<file path="src/rtl/sstv_pkg.sv">
// Shared constants, state encoding and mode timing lookup for the SSTV frame sequencer.
package sstv_pkg;

  localparam int unsigned TICK_W       = 32;
  localparam int unsigned FREQ_W       = 12;
  localparam int unsigned VIS_W        = 7;
  localparam int unsigned MODE_W       = 2;
  localparam int unsigned CHAN_W       = 2;
  localparam int unsigned X_W          = 9;
  localparam int unsigned Y_W          = 8;
  localparam int unsigned PIX_PER_CHAN = 320;

  typedef enum logic [6:0] {
    S_IDLE   = 7'b000_0001,
    S_LOOKUP = 7'b000_0010,
    S_SYNC   = 7'b000_0100,
    S_PORCH  = 7'b000_1000,
    S_SCAN   = 7'b001_0000,
    S_FINISH = 7'b010_0000,
    S_DRAIN  = 7'b100_0000
  } state_t;

  localparam logic [MODE_W-1:0] MODE_M1 = 2'd0;
  localparam logic [MODE_W-1:0] MODE_S1 = 2'd1;

  localparam logic [VIS_W-1:0] VIS_M1 = 7'd44;
  localparam logic [VIS_W-1:0] VIS_S1 = 7'd60;

  localparam logic [FREQ_W-1:0] FREQ_1200HZ = 12'd1200;

  localparam logic [TICK_W-1:0] M1_SYNC_REAL  = 32'd486_200;
  localparam logic [TICK_W-1:0] M1_SYNC_SIM   = 32'd486;
  localparam logic [TICK_W-1:0] M1_PORCH_REAL = 32'd57_200;
  localparam logic [TICK_W-1:0] M1_PORCH_SIM  = 32'd57;
  localparam logic [TICK_W-1:0] M1_PIXEL_REAL = 32'd45_760;
  localparam logic [TICK_W-1:0] M1_PIXEL_SIM  = 32'd45;
  localparam logic [TICK_W-1:0] S1_SYNC_REAL  = 32'd900_000;
  localparam logic [TICK_W-1:0] S1_SYNC_SIM   = 32'd900;
  localparam logic [TICK_W-1:0] S1_PORCH_REAL = 32'd150_000;
  localparam logic [TICK_W-1:0] S1_PORCH_SIM  = 32'd150;
  localparam logic [TICK_W-1:0] S1_PIXEL_REAL = 32'd43_200;
  localparam logic [TICK_W-1:0] S1_PIXEL_SIM  = 32'd43;

  typedef enum logic [1:0] {TK_SYNC, TK_PORCH, TK_PIXEL, TK_SCAN} tick_kind_t;

  // Tick length of one schedule segment for a mode; SCAN covers a whole channel.
  function automatic logic [TICK_W-1:0] mode_ticks(input logic [MODE_W-1:0] mode,
                                                   input logic sim,
                                                   input tick_kind_t kind);
    logic [TICK_W-1:0] sync_t;
    logic [TICK_W-1:0] porch_t;
    logic [TICK_W-1:0] pix_t;
    logic [TICK_W-1:0] t;
    if (mode == MODE_S1) begin
      sync_t  = sim ? S1_SYNC_SIM  : S1_SYNC_REAL;
      porch_t = sim ? S1_PORCH_SIM : S1_PORCH_REAL;
      pix_t   = sim ? S1_PIXEL_SIM : S1_PIXEL_REAL;
    end else begin
      sync_t  = sim ? M1_SYNC_SIM  : M1_SYNC_REAL;
      porch_t = sim ? M1_PORCH_SIM : M1_PORCH_REAL;
      pix_t   = sim ? M1_PIXEL_SIM : M1_PIXEL_REAL;
    end
    case (kind)
      TK_SYNC:  t = sync_t;
      TK_PORCH: t = porch_t;
      TK_PIXEL: t = pix_t;
      default:  t = TICK_W'(PIX_PER_CHAN) * pix_t;
    endcase
    return t;
  endfunction

endpackage

</file>
<file path="src/rtl/sstv_tick_timer.sv">
// Loadable down-counter: done flags the last tick of a segment, mid flags tick len/2.
module sstv_tick_timer
  import sstv_pkg::*;
(
  input  logic              i_clk,
  input  logic              i_reset,
  input  logic              i_load,
  input  logic [TICK_W-1:0] i_len,
  output logic              o_mid_c,
  output logic              o_done_c
);

  logic [TICK_W-1:0] r_cnt;
  logic [TICK_W-1:0] r_mid_cnt;

  // Count value c corresponds to elapsed tick (len - c + 1).
  always_ff @(posedge i_clk or posedge i_reset) begin
    if (i_reset) begin
      r_cnt     <= '0;
      r_mid_cnt <= '0;
    end else if (i_load) begin
      r_cnt     <= i_len;
      r_mid_cnt <= i_len - (i_len >> 1) + TICK_W'(1);
    end else if (r_cnt != '0) begin
      r_cnt <= r_cnt - TICK_W'(1);
    end
  end

  assign o_done_c = (r_cnt == TICK_W'(1));
  assign o_mid_c  = (r_cnt != '0) && (r_cnt == r_mid_cnt);

endmodule

</file>
<file path="src/rtl/sstv_frame_seq.sv">
// SSTV frame sequencer: picks mode timing from the VIS code, walks SYNC/PORCH/SCAN
// per line, emits pixel strobes and supervises sync, requesting recalibration at frame end.
module sstv_frame_seq
  import sstv_pkg::*;
#(
  parameter int          simulate = 0,
  parameter int unsigned LINES    = 256
) (
  input  logic              i_clk,
  input  logic              i_reset,
  input  logic [FREQ_W-1:0] i_freq,
  input  logic [VIS_W-1:0]  i_vis_code,
  input  logic              i_vis_valid,
  output logic              o_busy,
  output logic [MODE_W-1:0] o_mode_id,
  output logic              o_pixel_strobe,
  output logic [CHAN_W-1:0] o_pixel_chan,
  output logic [X_W-1:0]    o_pixel_x,
  output logic [Y_W-1:0]    o_line_y,
  output logic              o_frame_done,
  output logic              o_frame_abort,
  output logic              o_cal_restart
);

  localparam logic           SIM       = (simulate != 0);
  localparam logic [Y_W-1:0] LAST_LINE = Y_W'(LINES - 1);
  localparam logic [X_W-1:0] LAST_X    = X_W'(PIX_PER_CHAN - 1);

  state_t              r_state;
  logic [MODE_W-1:0]   r_mode;
  logic [CHAN_W-1:0]   r_chan;
  logic [X_W-1:0]      r_x;
  logic [Y_W-1:0]      r_line;
  logic [1:0]          r_miss;
  logic                r_busy;
  logic                r_strobe;
  logic                r_done;
  logic                r_abort;
  logic                r_cal;

  logic                w_supported;
  logic [MODE_W-1:0]   w_lookup_mode;
  logic                w_timed;
  logic [TICK_W-1:0]   w_st_len;
  logic                w_st_load;
  logic                w_st_mid;
  logic                w_st_done;
  logic [TICK_W-1:0]   w_px_len;
  logic                w_px_load;
  logic                w_px_mid;
  logic                w_px_done;
  logic                w_sync_bad;
  logic                w_sync_fail;

  assign w_supported   = (i_vis_code == VIS_M1) || (i_vis_code == VIS_S1);
  assign w_lookup_mode = (i_vis_code == VIS_S1) ? MODE_S1 : MODE_M1;
  assign w_timed       = (r_state == S_SYNC) || (r_state == S_PORCH) || (r_state == S_SCAN);

  // Length of the segment entered on the next state-timer load.
  always_comb begin
    w_st_len = mode_ticks(r_mode, SIM, TK_SYNC);
    case (r_state)
      S_LOOKUP: w_st_len = mode_ticks(w_lookup_mode, SIM, TK_SYNC);
      S_SYNC:   w_st_len = mode_ticks(r_mode, SIM, TK_PORCH);
      S_PORCH:  w_st_len = mode_ticks(r_mode, SIM, TK_SCAN);
      S_SCAN:   w_st_len = (r_chan == CHAN_W'(2)) ? mode_ticks(r_mode, SIM, TK_SYNC)
                                                  : mode_ticks(r_mode, SIM, TK_PORCH);
      default:  ;
    endcase
  end

  assign w_st_load = (r_state == S_LOOKUP) || (w_timed && w_st_done);
  assign w_px_len  = mode_ticks(r_mode, SIM, TK_PIXEL);
  assign w_px_load = ((r_state == S_PORCH) && w_st_done) || ((r_state == S_SCAN) && w_px_done);

  sstv_tick_timer u_state_timer (
    .i_clk    (i_clk),
    .i_reset  (i_reset),
    .i_load   (w_st_load),
    .i_len    (w_st_len),
    .o_mid_c  (w_st_mid),
    .o_done_c (w_st_done)
  );

  sstv_tick_timer u_pixel_timer (
    .i_clk    (i_clk),
    .i_reset  (i_reset),
    .i_load   (w_px_load),
    .i_len    (w_px_len),
    .o_mid_c  (w_px_mid),
    .o_done_c (w_px_done)
  );

  // Third consecutive missed sync tone at the mid-check loses the frame.
  assign w_sync_bad  = (i_freq != FREQ_1200HZ);
  assign w_sync_fail = (r_state == S_SYNC) && w_st_mid && w_sync_bad && (r_miss == 2'd2);

  always_ff @(posedge i_clk or posedge i_reset) begin
    if (i_reset) begin
      r_state  <= S_IDLE;
      r_mode   <= '0;
      r_chan   <= '0;
      r_x      <= '0;
      r_line   <= '0;
      r_miss   <= '0;
      r_busy   <= 1'b0;
      r_strobe <= 1'b0;
      r_done   <= 1'b0;
      r_abort  <= 1'b0;
      r_cal    <= 1'b0;
    end else begin
      r_strobe <= 1'b0;
      r_done   <= 1'b0;
      r_abort  <= 1'b0;
      r_cal    <= 1'b0;
      case (r_state)
        S_IDLE: begin
          if (i_vis_valid) begin
            r_state <= S_LOOKUP;
            r_busy  <= 1'b1;
          end
        end
        S_LOOKUP: begin
          if (w_supported) begin
            r_mode  <= w_lookup_mode;
            r_chan  <= '0;
            r_x     <= '0;
            r_line  <= '0;
            r_miss  <= '0;
            r_state <= S_SYNC;
          end else begin
            r_abort <= 1'b1;
            r_cal   <= 1'b1;
            r_busy  <= 1'b0;
            r_state <= S_DRAIN;
          end
        end
        S_SYNC: begin
          if (w_sync_fail) begin
            r_miss  <= r_miss + 2'd1;
            r_abort <= 1'b1;
            r_cal   <= 1'b1;
            r_busy  <= 1'b0;
            r_state <= S_DRAIN;
          end else if (!i_vis_valid) begin
            r_busy  <= 1'b0;
            r_state <= S_IDLE;
          end else begin
            if (w_st_mid) r_miss <= w_sync_bad ? (r_miss + 2'd1) : 2'd0;
            if (w_st_done) r_state <= S_PORCH;
          end
        end
        S_PORCH: begin
          if (!i_vis_valid) begin
            r_busy  <= 1'b0;
            r_state <= S_IDLE;
          end else if (w_st_done) begin
            r_state <= S_SCAN;
          end
        end
        S_SCAN: begin
          if (!i_vis_valid) begin
            r_busy  <= 1'b0;
            r_state <= S_IDLE;
          end else begin
            if (w_px_mid) r_strobe <= 1'b1;
            if (w_st_done) begin
              r_x <= '0;
              if (r_chan == CHAN_W'(2)) begin
                r_chan <= '0;
                if (r_line == LAST_LINE) begin
                  r_state <= S_FINISH;
                end else begin
                  r_line  <= r_line + Y_W'(1);
                  r_state <= S_SYNC;
                end
              end else begin
                r_chan  <= r_chan + CHAN_W'(1);
                r_state <= S_PORCH;
              end
            end else if (w_px_done) begin
              r_x <= (r_x == LAST_X) ? '0 : r_x + X_W'(1);
            end
          end
        end
        S_FINISH: begin
          r_done  <= 1'b1;
          r_cal   <= 1'b1;
          r_busy  <= 1'b0;
          r_state <= S_DRAIN;
        end
        S_DRAIN: begin
          if (!i_vis_valid) r_state <= S_IDLE;
        end
        default: begin
          r_busy  <= 1'b0;
          r_state <= S_IDLE;
        end
      endcase
    end
  end

  assign o_busy         = r_busy;
  assign o_mode_id      = r_mode;
  assign o_pixel_strobe = r_strobe;
  assign o_pixel_chan   = r_chan;
  assign o_pixel_x      = r_x;
  assign o_line_y       = r_line;
  assign o_frame_done   = r_done;
  assign o_frame_abort  = r_abort;
  assign o_cal_restart  = r_cal;

endmodule

</file>
<file path="config.mk">
export PLATFORM = asap7
export DESIGN_NAME = sstv_frame_seq
export DESIGN_NICKNAME = d
export VERILOG_FILES = /design/src/rtl/sstv_pkg.sv /design/src/rtl/sstv_tick_timer.sv /design/src/rtl/sstv_frame_seq.sv
export SDC_FILE = /design/constraint.sdc
export NUM_CORES = 1
export LEC_CHECK = 0
export BUFFER_PORTS_ARGS = -buffer_cell BUFx2_ASAP7_75t_R
export CAP_MARGIN = 15
export CORE_MARGIN = 1
export CORE_UTILIZATION = 37
export CORNER = TC
export CTS_BUF_LIST = BUFx2_ASAP7_75t_R
export DETAILED_ROUTE_END_ITERATION = 7
export GPL_TIMING_DRIVEN = 0
export PLACE_DENSITY = 0.63
export SYNTH_ARGS = -nofsm -noshare
export SYNTH_HDL_FRONTEND = slang
export SYNTH_SLANG_ARGS = --single-unit
</file>
<file path="constraint.sdc">
# times in ps, capacitances in fF
create_clock -name i_clk -period 654 [get_ports i_clk]
set_input_delay 65.4 -clock i_clk [delete_from_list [all_inputs] [get_ports i_clk]]
set_output_delay 65.4 -clock i_clk [all_outputs]
set_load 2 [all_outputs]
</file>
Word level (Yosys, flattened, before mapping)
Index checks and enable logic that the tools add are counted.
{"block": "totals", "output_inout_bits": 26, "ff_bits": 163, "input_bits": 22, "latchBits": 0, "mem_bits_ro": 0, "n_memories": 0, "ramBits": 0}
{"block": "classes", "addsub": 10, "n_mul": 1, "n_bitwise": 1, "n_reduce_logical": 27, "eq_ne": 34, "div_mod_pow": 0, "n_mux": 60, "n_shift": 0, "order_cmp": 0}
{"op": "two-way mux 32 bit", "count": 6}
{"op": "one-hot mux 32 bit (4 select lines)", "count": 1}
{"op": "two-way mux 7 bit", "count": 11}
{"op": "adder 32 x 1 -> 32 bit (second input constant)", "count": 2}
{"op": "equality test 32 x 1 -> 1 bit (second input constant)", "count": 2}
{"op": "equality test 32 bit", "count": 2}
{"op": "nonzero test 32 bit", "count": 2}
{"op": "subtractor 32 x 1 -> 32 bit (second input constant)", "count": 2}
{"op": "one-hot mux 7 bit (7 select lines)", "count": 1}
{"op": "two-way mux 9 bit", "count": 5}
{"op": "two-way mux 20 bit", "count": 2}
{"op": "two-way mux 8 bit", "count": 5}
{"op": "multiplier 3 x 32 -> 26 bit (first input constant)", "count": 1}
{"op": "subtractor 32 x 31 -> 32 bit", "count": 1}
{"op": "equality test 7 x 6 -> 1 bit (second input constant)", "count": 3}
{"op": "two-way mux 18 bit", "count": 1}
{"op": "one-hot mux 9 bit (2 select lines)", "count": 1}
{"op": "subtractor 16 x 15 -> 17 bit", "count": 1}
{"op": "two-way mux 2 bit", "count": 8}
{"op": "one-hot mux 8 bit (2 select lines)", "count": 1}
{"op": "inequality test 3 bit (second input constant)", "count": 5}
{"op": "inequality test 2 bit (second input constant)", "count": 7}
{"op": "two-way mux 13 bit", "count": 1}
{"op": "inequality test 12 x 11 -> 1 bit (second input constant)", "count": 1}
{"op": "32 further kinds", "count": 61}

Logic depth before layout (Yosys ltp)
Gate-level depths: netlist of run 1.
{"block": "logic_depth", "ltp_word": 7, "depth_mapped": 12, "depth_no_buf": 8}

Hierarchy
A second synthesis of run 1 with hierarchy kept.
{"block": "unflattened", "cells_unflattened": 1526, "hier_area_um2": 207.007}
{"module": "sstv_tick_timer (u_state_timer)", "seq_area_each_um2": 24.261, "cells_each": 627, "area_each_um2": 86.328, "instances": 1}
{"module": "sstv_tick_timer (u_pixel_timer)", "seq_area_each_um2": 24.261, "cells_each": 600, "area_each_um2": 83.660, "instances": 1}
{"module": "sstv_frame_seq", "seq_area_each_um2": 12.889, "cells_each": 299, "area_each_um2": 37.019, "instances": 1}

Least setup slack after synthesis of run 1
OpenSTA, ideal clock, no wires.
{"block": "synth_path", "kind": "register -> register", "from": "register u_state_timer.r_cnt[24]", "to": "register r_x[3], in the netlist o_pixel_x[3]", "stages_incl_launch_ff": 11, "path_slack_ps": 272.5, "period_less_slack_ps": 381.5, "arrival_ps": 362.6, "setup_time_ps": 18.9, "cell_sequence": "DFFASRHQNx1 > AND5x2 > AND5x2 > AND5x2 > OA211x2 > BUFx6f > AO21x2 > BUFx6f > AND4x1 > AO21x1 > AO22x2"}
{"block": "synth_between", "elab_chain_len": 4, "elab_cells_between_ends": 6, "classes_between": "eq/ne (2); mux (3); reduce/logical (1)"}
{"item": "start, declared", "line_no": "sstv_tick_timer.sv:13", "source": "logic [TICK_W-1:0] r_cnt;"}
{"item": "start signal, assigned", "line_no": "sstv_tick_timer.sv:22", "source": "r_cnt <= i_len;"}
{"item": "start signal, assigned", "line_no": "sstv_tick_timer.sv:25", "source": "r_cnt <= r_cnt - TICK_W'(1);"}
{"item": "equality test 32 x 1 -> 1 bit *", "line_no": "sstv_tick_timer.sv:29", "source": "assign o_done_c = (r_cnt == TICK_W'(1));"}
{"item": "two-way mux 9 bit", "line_no": "sstv_frame_seq.sv:167", "source": "if (w_st_done) begin"}
{"item": "two-way mux 9 bit", "line_no": "sstv_frame_seq.sv:162", "source": "if (!i_vis_valid) begin"}
{"item": "one-hot mux 9 bit (2 select lines)", "line_no": "sstv_frame_seq.sv:116", "source": "case (r_state)"}
{"item": "end signal, assigned", "line_no": "sstv_frame_seq.sv:182", "source": "r_x <= (r_x == LAST_X) ? '0 : r_x + X_W'(1);"}
{"item": "end, declared", "line_no": "sstv_frame_seq.sv:32", "source": "logic [X_W-1:0] r_x;"}
Mark *: on every way between the ends. The rest lies on a longest branch, timed or not. The select of a mux whose other input is x is not followed.
A chain may end at the register's enable or synchronous reset.

Final worst setup path of run 1
{"block": "layout_path", "from": "register u_state_timer.r_cnt[22]", "to": "register r_state[2]"}
{"block": "layout_between", "elab_chain_len": 7, "elab_cells_between_ends": 13, "classes_between": "eq/ne (5); mux (2); reduce/logical (6)"}
{"item": "equality test 32 bit or nonzero test 32 bit (tied branches)", "line_no": "sstv_tick_timer.sv:30", "source": "assign o_mid_c = (r_cnt != '0) && (r_cnt == r_mid_cnt);"}
{"item": "logical AND 1 bit", "line_no": "sstv_tick_timer.sv:30"}
{"item": "logical AND 1 bit (3 in a row)", "line_no": "sstv_frame_seq.sv:96", "source": "assign w_sync_fail = (r_state == S_SYNC) && w_st_mid && w_sync_bad && (r_miss == 2'd2);"}
{"item": "inequality test 4 bit (no source line) or two-way mux 7 bit (tied branches)"}
{"item": "AND reduction 5 bit (no source line) or one-hot mux 7 bit (7 select lines) (tied branches)"}
{"item": "end signal, assigned", "line_no": "sstv_frame_seq.sv:100", "source": "r_state <= S_IDLE;"}
{"item": "end signal, assigned", "line_no": "sstv_frame_seq.sv:119", "source": "r_state <= S_LOOKUP;"}
{"item": "end signal, assigned", "line_no": "sstv_frame_seq.sv:130", "source": "r_state <= S_SYNC;"}
{"item": "end, declared", "line_no": "sstv_frame_seq.sv:29", "source": "state_t r_state;"}
Parallel ways exist; a longest one is shown, timed or not.

==> summary.txt, run 1 <==
Logic synthesis
  – Post-synthesis sequential area ratio: 0.4359
  – Asr flop ratio synth: 1.000
  – Netlist cell types: 40
  – Avg Cell Area, Syn: 0.1470 sq um
  – Share of Yosys cell area claimed by the top area cell type: 0.4359
  – Yosys warning count: 1
  – Register bit count reported by yosys: 117
  – Leading cell types by count after synthesis: DFFASRHQNx1 (117), INVx1 (63), AND2x2 (60), AO21x1 (53), XNOR2x2 (51)
  – Largest cells by area after synthesis: DFFASRHQNx1 (44%), XNOR2x2 (8.0%), AND2x2 (5.2%)
  – Top FF cell, synth: DFFASRHQNx1
  – Yosys top cell by area: DFFASRHQNx1
  – Count leader, synth: DFFASRHQNx1
  – Syn Inst Count: 692
  – Syn Std Cell Area: 101.8 sq um

Critical path
  – WP data arrival: 481 ps
  – Max stage delay cell, worst path: DFFASRHQNx1
  – Worst setup SP type: register
  – Worst setup path startpoint: u_state_timer.r_cnt[22]
  – Crit-path most repeated cell: AND5x1
  – CP max stage delay: 87 ps
  – Kind of critical path: register to register
  – Reg-to-reg endpoint: r_state[2]
  – Worst Path Buf+Inv: 0
  – Flop2flop setup slack: 236 ps
  – CP Cell Sequence: AND5x1, AND5x1, NAND3x1, AND4x2, NAND2x2, AOI211x1, OR3x1, NAND2x1
  – Critical Path Fanout Max: 8
  – FF-to-FF Start: u_state_timer.r_cnt[22]
  – WP data required: 717 ps
  – Largest delay share family, worst path: simple AND/OR/NAND/NOR gates
  – CP endpoint kind: register
  – R2R depth: 8

Clock tree
  – Clock root buffer: BUFx2
  – CTS clk-pin slew, worst paths: 34 ps
  – H-Tree Depth: 4
  – TritonCTS clock tree: built
  – Max clock buf depth: 2
  – Num CTS Buffers: 17
  – Post-CTS Setup Repair Bufs: 0
  – Latest clock arrival within the worst-skew pair: 82 ps
  – CTS sink cnt: 117

Drt
  – WL M4: 120 microns
  – Drt drc: 0
  – Max layer used: M5
  – Routed len/inst: 1.989 microns
  – Vias: 7092
  – Total Routed Length: 2.009 mm
  – Routed vias/inst: 7.022
  – DRT M2 WL: 845 microns
  – M3 WL: 1.001 mm
  – DR pass1 iterations: 4
  – Initial DRC Count: 157
  – DRT antenna net count: 0

GRT
  – GR Overflow Total: 0
  – Largest net degree at the start of global routing: 54
  – Vias in the first global route: 6382
  – Global Route Usage Sum: 0.07180
  – First-pass GRT wire length: 3.218 mm

Place
  – Dpl cell area: 114.5 sq um
  – PortBufs: 46
  – Dpl hpwl: 1.472 mm
  – GPL Wtd Cong: 0.5523

Hold path
  – Worst hold path type: primary input to async pin

Finish
  – Finished Cell Area: 116.8 sq um
  – Area grow syn2layout: 14.83%
  – Storage cell area: 44.35 sq um
  – N_diodes: 0
  – Share of cells above drive strength 1: 0.3153
  – Fill cells: 1348
  – Area of the multi-input gates: 52.07 sq um
  – Final nets: 899

STA
  – Rel. slew slack: 0.6878
  – Post-route minimum period: 418.0 ps
  – Fin crit share: 0.6391
  – Worst Hold Slack: 9.351 ps
  – Final Skew: 8.058 ps
  – Final hold violations: 0
  – Pins Over Slew Limit: 0
  – Max Freq: 2393 MHz
  – RSZ-0062 raised after global routing: no
  – Final setup viols: 0
  – Worst Tran Pin Value: 99.92 ps

Power
  – Sw frac: 0.4002
  – Switching Power: 0.2550 mW
  – Power Dens Cells: 5453 mW/mm^2
  – Leakage: 95.80 nW
  – Max VDD drop: 0.003713 V
  – Share of power burned in registers: 0.395
  – Combinational power share: 0.423
  – Clock power share: 0.182
  – Internal: 0.3821 mW

Floorplanning
  – Num rows: 61
  – Die X: 18.58 microns
  – Core area: 272.2 sq um
  – Initial Utilization: 0.3739
  – Die Ht: 18.58 microns
  – Die Area: 345.3 sq um
  – Ports: 48

Run status
  – Status: finished clean

Flow run
  – Max cap viols: 0
-- metal layers --
layer / GRT usage / vias up
M7: 0 / -
M1: - / 2686
M5: 0.01419 / 0
M3: 0.1424 / 311
M2: 0.1773 / 4049
M4: 0.01762 / 46
M6: 0 / 0
-- worst min-delay path, delay by kind of cell --
family	cells	cell delay, ps
buffers and inverters	3	61
-- cell usage in the layout, fill, tap and decap left out, types with 16 or more instances in the layout --
cell	netlist	final
OA21x2	34	34
INVx1	63	62
TIEHIx1	1	117
AO21x1	53	53
XNOR2x2	51	51
AOI21x1	23	23
OR3x1	18	18
AND3x1	50	50
NAND2x1	35	35
NOR2x1	16	16
DFFASRHQNx1	117	117
BUFx2	20	86
AND2x2	60	60
AND5x1	22	22
AND4x1	41	41
-- power by group through the flow --
stage	clock [mW]	sequential (mW)	combinational, mW
detailed placement	0	0.257	0.268
finish	0.116	0.252	0.269
global placement	0	0.257	0.266
CTS	0.118	0.251	0.270
floorplan	0	0.250	0.228
global route	0.124	0.255	0.282
-- through the flow --
step	utilization	TNS, ps	worst slack [ps]	power, mW	std cells
3_5_place_dp	0.4209	0	240.0	0.5253	978
4_1_cts	0.4293	0	235.1	0.6393	1010
3_3_place_gp	0.4179	-9.470	-9.470	0.5233	976
6_report	0.4293	0	236.0	0.6371	1010
5_1_grt	0.4293	0	217.0	0.6614	1010
2_1_floorplan	-	0	143.0	0.4782	808
-- registers in the layout (all words and copies together), names as in the netlist, 2 cells and up --
| signal | cells |
|---|---|
| o_line_y | 8 |
| o_pixel_chan | 2 |
| o_pixel_x | 9 |
| r_miss | 2 |
| r_state | 7 |
| u_pixel_timer.r_cnt | 32 |
| u_pixel_timer.r_mid_cnt | 3 |
| u_state_timer.r_cnt | 32 |
| u_state_timer.r_mid_cnt | 16 |
-- how the worst max path moves through the flow --
stage                  to  slack (ps)  depth (start not counted)
3_5_place_dp   r_state[2]         240                          8
4_1_cts        r_state[2]         235                          8
6_report       r_state[2]         236                          8
2_1_floorplan  r_state[0]         143                          1
3_3_place_gp   r_state[0]          -9                          2
5_1_grt        r_state[2]         217                          8
-- layout make-up --
class	count	area share
Tie cell	118	0.04417
Sequential cell	117	0.3796
Clock buffer	18	0.01123
Multi-Input combinational cell	482	0.4456
Timing Repair Buffer	50	0.03644
Tap cell	122	0.03045
Inverter	64	0.02458
Buffer	27	0.02071
Clock inverter	12	0.007237
-- kinds of logic after synthesis --
| group | Yosys count | share of synthesized area |
|---|---|---|
| DFF | 117 | 0.4359 |
| xor gates and xnor gates | 58 | 0.09156 |
| other | 2 | 0.0008597 |
| and+or+nand+nor | 276 | 0.2642 |
| AOI/OAI and AO/OA | 148 | 0.1559 |
| buffers and inverters | 91 | 0.05158 |
-- what timing repair did --
action | in CTS | in global routing
hold buffers | 2 | 0
resized for setup | 0 | 0
hold endpoints to repair | 30 | 0
Power figures use the tool's default switching activity.
==> run 2, diff against run 1 <==
--- a/config.mk
+++ b/config.mk
@@ -13,7 +13,7 @@
 export CTS_BUF_LIST = BUFx2_ASAP7_75t_R
 export DETAILED_ROUTE_END_ITERATION = 7
 export GPL_TIMING_DRIVEN = 0
-export PLACE_DENSITY = 0.63
+export PLACE_DENSITY = 0.65
 export SYNTH_ARGS = -nofsm -noshare
 export SYNTH_HDL_FRONTEND = slang
 export SYNTH_SLANG_ARGS = --single-unit
==> constraint.sdc (replaced) <==
# times in ps, capacitances in fF
create_clock -name i_clk -period 384 [get_ports i_clk]
set_input_delay 38.4 -clock i_clk [delete_from_list [all_inputs] [get_ports i_clk]]
set_output_delay 38.4 -clock i_clk [all_outputs]
set_load 2 [all_outputs]
==> summary.txt, run 2 (synthesis results as in run 1) <==
GRT
  – Vias in the first global route: 6638
  – First-pass GRT wire length: 3.331 mm
  – GR Overflow Total: 0
  – Largest net degree at the start of global routing: 57
  – Global Route Usage Sum: 0.07437

STA
  – Post-route minimum period: 380.9 ps
  – Pins Over Slew Limit: 0
  – Max Freq: 2625 MHz
  – Fin crit share: 0.9919
  – Worst Hold Slack: 11.90 ps
  – Final hold violations: 0
  – Setup slack after layout: 3.108 ps
  – Worst Tran Pin Value: 71.62 ps
  – Rel. slew slack: 0.7762
  – Final Skew: 8.268 ps
  – Final setup viols: 0
  – Setup TNS Final: 0 ps

Floorplanning
  – Core area: 272.2 sq um
  – Num rows: 61
  – Ports: 48
  – Initial Utilization: 0.3739
  – Die Ht: 18.58 microns
  – Die X: 18.58 microns
  – Die Area: 345.3 sq um

Clock tree
  – Latest clock arrival within the worst-skew pair: 83 ps
  – CTS sink cnt: 117
  – TritonCTS clock tree: built
  – CTS clk-pin slew, worst paths: 33 ps
  – Clock root buffer: BUFx2
  – Num CTS Buffers: 17
  – H-Tree Depth: 4
  – Max clock buf depth: 2

Place
  – Dpl hpwl: 1.459 mm
  – DP Worst Slack: -32.61 ps
  – Dpl cell area: 114.5 sq um
  – GPL Wtd Cong: 0.5490
  – PortBufs: 46

Critical path
  – WP data required: 447 ps
  – Kind of critical path: register to register
  – CP endpoint kind: register
  – WP data arrival: 444 ps
  – Worst setup SP type: register
  – Critical Path Fanout Max: 10

Drt
  – Vias: 7484
  – Initial DRC Count: 155
  – DR pass1 iterations: 4
  – Routed len/inst: 1.935 microns
  – DRT antenna net count: 0
  – Routed vias/inst: 6.930
  – Total Routed Length: 2.090 mm
  – Drt drc: 0

Finish
  – Area grow syn2layout: 21.52%
  – Share of cells above drive strength 1: 0.3747
  – Largest registers: u_pixel_timer.r_cnt: 32 flops, u_state_timer.r_cnt: 32 flops, u_state_timer.r_mid_cnt: 16 flops
  – Finished Cell Area: 123.7 sq um
  – Final nets: 967
  – N_diodes: 0
  – Fill cells: 1378
  – Most frequent cells in the layout: DFFASRHQNx1 (117), TIEHIx1 (117), BUFx2 (91)

Power
  – Internal: 0.7112 mW
  – Leakage: 107.9 nW
  – Clock power share: 0.171
  – Share of power burned in registers: 0.351
  – Power, Total: 1.162 mW
  – Power Dens Cells: 9399 mW/mm^2
  – Switching Power: 0.4509 mW
  – Combinational power share: 0.478
  – Max VDD drop: 0.005236 V
  – Sw frac: 0.3879

Run status
  – Status: finished clean

Flow run
  – Max cap viols: 0

Hold path
  – Worst hold path type: primary input to register
## run 2: timing repair
item                       4_1_cts  5_1_grt
setup endpoints to repair       42       18
cloned                           0        0
pin swaps                        3       10
setup buffers                   38       25
hold endpoints to repair        27        1
hold buffers                     6        1
gates resized for setup         12        3
## run 2: routing by layer
metal / vias up / track usage / wire [microns]
M7: - / 0 / 0
M6: 0 / 0 / 0
M5: 0 / 0.01762 / 42
M4: 48 / 0.01773 / 166
M3: 381 / 0.1523 / 1071
M2: 4232 / 0.1757 / 810
M1: 2823 / - / -
## run 2: layout make-up
cell class	instances	area, sq um	area share
well taps	122	3.558	0.02877
plain buffers	27	2.508	0.02028
tie cells	118	5.161	0.04174
multi-input cells	482	52.75	0.4266
clock buffers	20	1.458	0.01179
inverters	64	2.872	0.02323
repair buffers	118	10.19	0.08242
clock inverters	12	0.8019	0.006485
flip-flops and latches	117	44.35	0.3587
## run 2: power by group through the flow
stage | sequential [mW] | combinational, mW | clock [mW]
after global routing | 0.412 | 0.581 | 0.214
after CTS | 0.412 | 0.515 | 0.203
final | 0.408 | 0.556 | 0.199
after global placement | 0.438 | 0.452 | 0
after floorplan | 0.426 | 0.388 | 0
after detailed placement | 0.438 | 0.458 | 0
## run 2: final timing paths
path,startpoint,slack [ps],endpoint,depth (start not counted)
worst min-delay path,i_vis_valid,12,r_state[5],3
min in group asynchronous,i_reset,15,o_cal_restart,5
worst max-delay path,u_state_timer.r_cnt[12],3,o_pixel_x[3],10
max in group asynchronous,i_reset,286,u_state_timer.r_mid_cnt[17],6
worst min register to register,o_pixel_chan[1],55,o_pixel_chan[1],1
worst max register to register,u_state_timer.r_cnt[12],3,o_pixel_x[3],10
## run 2: per-stage QoR
step                        util  instances
after CTS                 0.4459       1054
after floorplan                -        808
after global routing      0.4544       1080
final                     0.4544       1080
after global placement    0.4180        976
after detailed placement  0.4209        978
## run 2: worst max-delay path, cell delays in order, from the launching register on
cell and delay, ps:
DFFASRHQNx1 74, AND4x1 41, AND2x2 32, AND5x2 49
OA211x2 31, BUFx6f 21, AO21x2 19, BUFx6f 21
AND4x1 32, AO21x1 16, AO22x2 21
==> run 3, diff against run 2 <==
--- a/config.mk
+++ b/config.mk
@@ -5,6 +5,7 @@
 export SDC_FILE = /design/constraint.sdc
 export NUM_CORES = 1
 export LEC_CHECK = 0
+export ABC_AREA = 1
 export BUFFER_PORTS_ARGS = -buffer_cell BUFx2_ASAP7_75t_R
 export CAP_MARGIN = 15
 export CORE_MARGIN = 1
==> summary.txt, run 3 <==
Run status
  – Status: finished clean

Logic synthesis
  – Largest cells by area after synthesis: DFFASRHQNx1 (38%), NAND2x1 (8.3%), NOR2x1 (8.3%)
  – Leading cell types by count after synthesis: DFFASRHQNx1 (117), NAND2x1 (112), NOR2x1 (112), INVx1 (107), OAI21x1 (56)
  – Top FF cell, synth: DFFASRHQNx1
  – Share of Yosys cell area claimed by the top area cell type: 0.3756
  – Syn Inst Count: 887
  – Yosys warning count: 1
  – Count leader, synth: DFFASRHQNx1
  – Avg Cell Area, Syn: 0.1331 sq um
  – Asr flop ratio synth: 1.000
  – Netlist cell types: 39
  – Syn Std Cell Area: 118.1 sq um
  – Register bit count reported by yosys: 117
  – Yosys top cell by area: DFFASRHQNx1
  – Post-synthesis sequential area ratio: 0.3756

Drt
  – Total Routed Length: 2.242 mm
  – DRT antenna net count: 0
  – DR pass1 iterations: 4
  – Initial DRC Count: 142
  – Routed vias/inst: 6.498
  – Drt drc: 0
  – Vias: 8083
  – Routed len/inst: 1.802 microns

Power
  – Sw frac: 0.4356
  – Share of power burned in registers: 0.338
  – Clock power share: 0.108
  – Power Dens Cells: 13470 mW/mm^2
  – Leakage: 102.3 nW
  – Internal: 1.038 mW
  – Combinational power share: 0.554
  – Max VDD drop: 0.003055 V
  – Switching Power: 0.8010 mW

GRT
  – GR Overflow Total: 0
  – Global Route Usage Sum: 0.07141
  – Vias in the first global route: 7320
  – First-pass GRT wire length: 3.572 mm
  – Largest net degree at the start of global routing: 54

Clock tree
  – CTS clk-pin slew, worst paths: 34 ps
  – Clock root buffer: BUFx2
  – H-Tree Depth: 4
  – Latest clock arrival within the worst-skew pair: 84 ps
  – CTS sink cnt: 117
  – Num CTS Buffers: 17
  – TritonCTS clock tree: built
  – Max clock buf depth: 2

STA
  – Final setup viols: 0
  – RSZ-0062 raised after global routing: yes
  – Post-route minimum period: 370.4 ps
  – Fin crit share: 0.9645
  – Worst Tran Pin Value: 104.5 ps
  – Final Skew: 7.825 ps
  – Final hold violations: 0
  – Setup slack after layout: 13.62 ps
  – Rel. slew slack: 0.6733
  – Pins Over Slew Limit: 0
  – Max Freq: 2700 MHz

Finish
  – N_diodes: 0
  – Largest registers: u_pixel_timer.r_cnt: 32 flops, u_state_timer.r_cnt: 32 flops, u_state_timer.r_mid_cnt: 16 flops
  – Final nets: 1124
  – Non-filler instance count after layout: 1244
  – Most frequent cells in the layout: DFFASRHQNx1 (117), TIEHIx1 (117), NAND2x1 (110), NOR2x1 (110), INVx1 (105)
  – Area grow syn2layout: 15.62%
  – Storage cell area: 44.35 sq um
  – Fill cells: 1621
  – Area of the multi-input gates: 67.29 sq um
  – Share of cells above drive strength 1: 0.2810

Place
  – GPL Wtd Cong: 0.5585
  – DP Worst Slack: -9.846 ps
  – Dpl hpwl: 1.716 mm
  – PortBufs: 46
  – Placed Instances: 1181

Floorplanning
  – Initial Utilization: 0.3776
  – Die Area: 394.6 sq um
  – Die X: 19.86 microns
  – Num rows: 65
  – Ports: 48
  – Die Ht: 19.86 microns
  – Core area: 312.7 sq um

Critical path
  – Critical Path Fanout Max: 6
  – WP data arrival: 432 ps
  – R2R depth: 11
  – CP endpoint kind: register
  – Kind of critical path: register to register
  – Worst setup path startpoint: u_state_timer.r_cnt[1]
  – CP Capture Point: r_state[0]
  – Worst setup SP type: register
  – Flop2flop setup slack: 14 ps
  – Reg-to-reg endpoint: r_state[0]
  – FF-to-FF Start: u_state_timer.r_cnt[1]
  – WP data required: 446 ps

Hold path
  – Hold path startpoint: i_vis_code[4]
  – Worst hold path type: primary input to register

Flow run
  – Max cap viols: 0
## run 3: cell types whose count changed after synthesis, sizes merged, moves of 24 or more
| cell | change |
|---|---|
| NOR2 | +103 |
| NAND2 | +83 |
| INV | +48 |
| OAI21 | +47 |
| XOR2 | +37 |
| XNOR2 | -33 |
| AND4 | -24 |
## run 3: through the flow
step | TNS, ps | total power, mW | hold WS [ps] | util | instance area (sq um)
finish | 0 | 1.839 | 12.36 | 0.4366 | 136.5
floorplan | 0 | 1.501 | 46.30 | - | 123.2
global route | -1.659 | 1.915 | 2.426 | 0.4366 | 136.5
global placement | -52.09 | 1.609 | 57.01 | 0.4167 | 130.3
detailed placement | -73.56 | 1.620 | 57.30 | 0.4192 | 131.1
CTS | -1.059 | 1.825 | 6.599 | 0.4304 | 134.6
## run 3: worst max-delay path, stage by stage (launching register included)
cell,delay [ps]
DFFASRHQNx1,84
NAND2x2,31
NOR2x2,22
NAND2x2,26
NOR2x2,27
NAND2x1,25
NOR2x1,26
NOR3x1,27
AOI21x1,15
OAI21x1,24
NAND2x2,21
OAI21x1,16
## run 3: logic make-up (layout without fill, tap and decap cells)
| kind of cell | count (synthesis) | after routing | synth area share |
|---|---|---|---|
| other cells | 2 | 118 | 0.0007408 |
| buf+inv | 132 | 243 | 0.05741 |
| flops | 117 | 117 | 0.3756 |
| simple gates | 406 | 406 | 0.3251 |
| xor+xnor | 62 | 62 | 0.08421 |
| compound gates | 168 | 168 | 0.1569 |
## run 3: power by group through the flow
stage               registers (mW)  logic [mW]  clock network [mW]
finish                       0.622        1.02               0.198
global route                 0.632        1.07               0.215
CTS                          0.624       0.999               0.203
detailed placement           0.636       0.984                   0
global placement             0.636       0.973                   0
floorplan                    0.618       0.884                   0
## run 3: how the worst min path moves through the flow
stage / cells after the start / slack (ps) / end
6_report: 4 / 12 / o_mode_id[0]
3_5_place_dp: 1 / 57 / o_pixel_x[3]
3_3_place_gp: 1 / 57 / o_pixel_x[3]
5_1_grt: 4 / 2 / o_mode_id[0]
2_1_floorplan: 1 / 46 / r_state[6]
4_1_cts: 4 / 7 / o_mode_id[0]
## run 3: repair_timing
action / CTS / global route
gates resized for setup: 1 / 8
hold endpoints to repair: 34 / 0
setup buffers: 7 / 17
pin swaps: 1 / 8
setup endpoints to repair: 32 / 49
hold buffers: 8 / 0
## run 3: final cells by class
class | instances | share of cell area
Clock buffer | 19 | 0.01015
Sequential cell | 117 | 0.3249
Timing Repair Buffer | 80 | 0.05019
Clock inverter | 12 | 0.006087
Tap cell | 130 | 0.02777
Buffer | 20 | 0.01303
Inverter | 112 | 0.03727
Multi-Input combinational cell | 636 | 0.4928
Tie cell | 118 | 0.03780
## run 3: layer usage
layer	share of wire	vias up	GRT usage	wire length [microns]
M1	-	3177	-	-
M2	0.40	4572	0.1664	894
M3	0.51	287	0.1470	1152
M4	0.066	47	0.01772	147
M5	0.021	0	0.01610	48
M6	0	0	0	0
M7	0	-	0	0
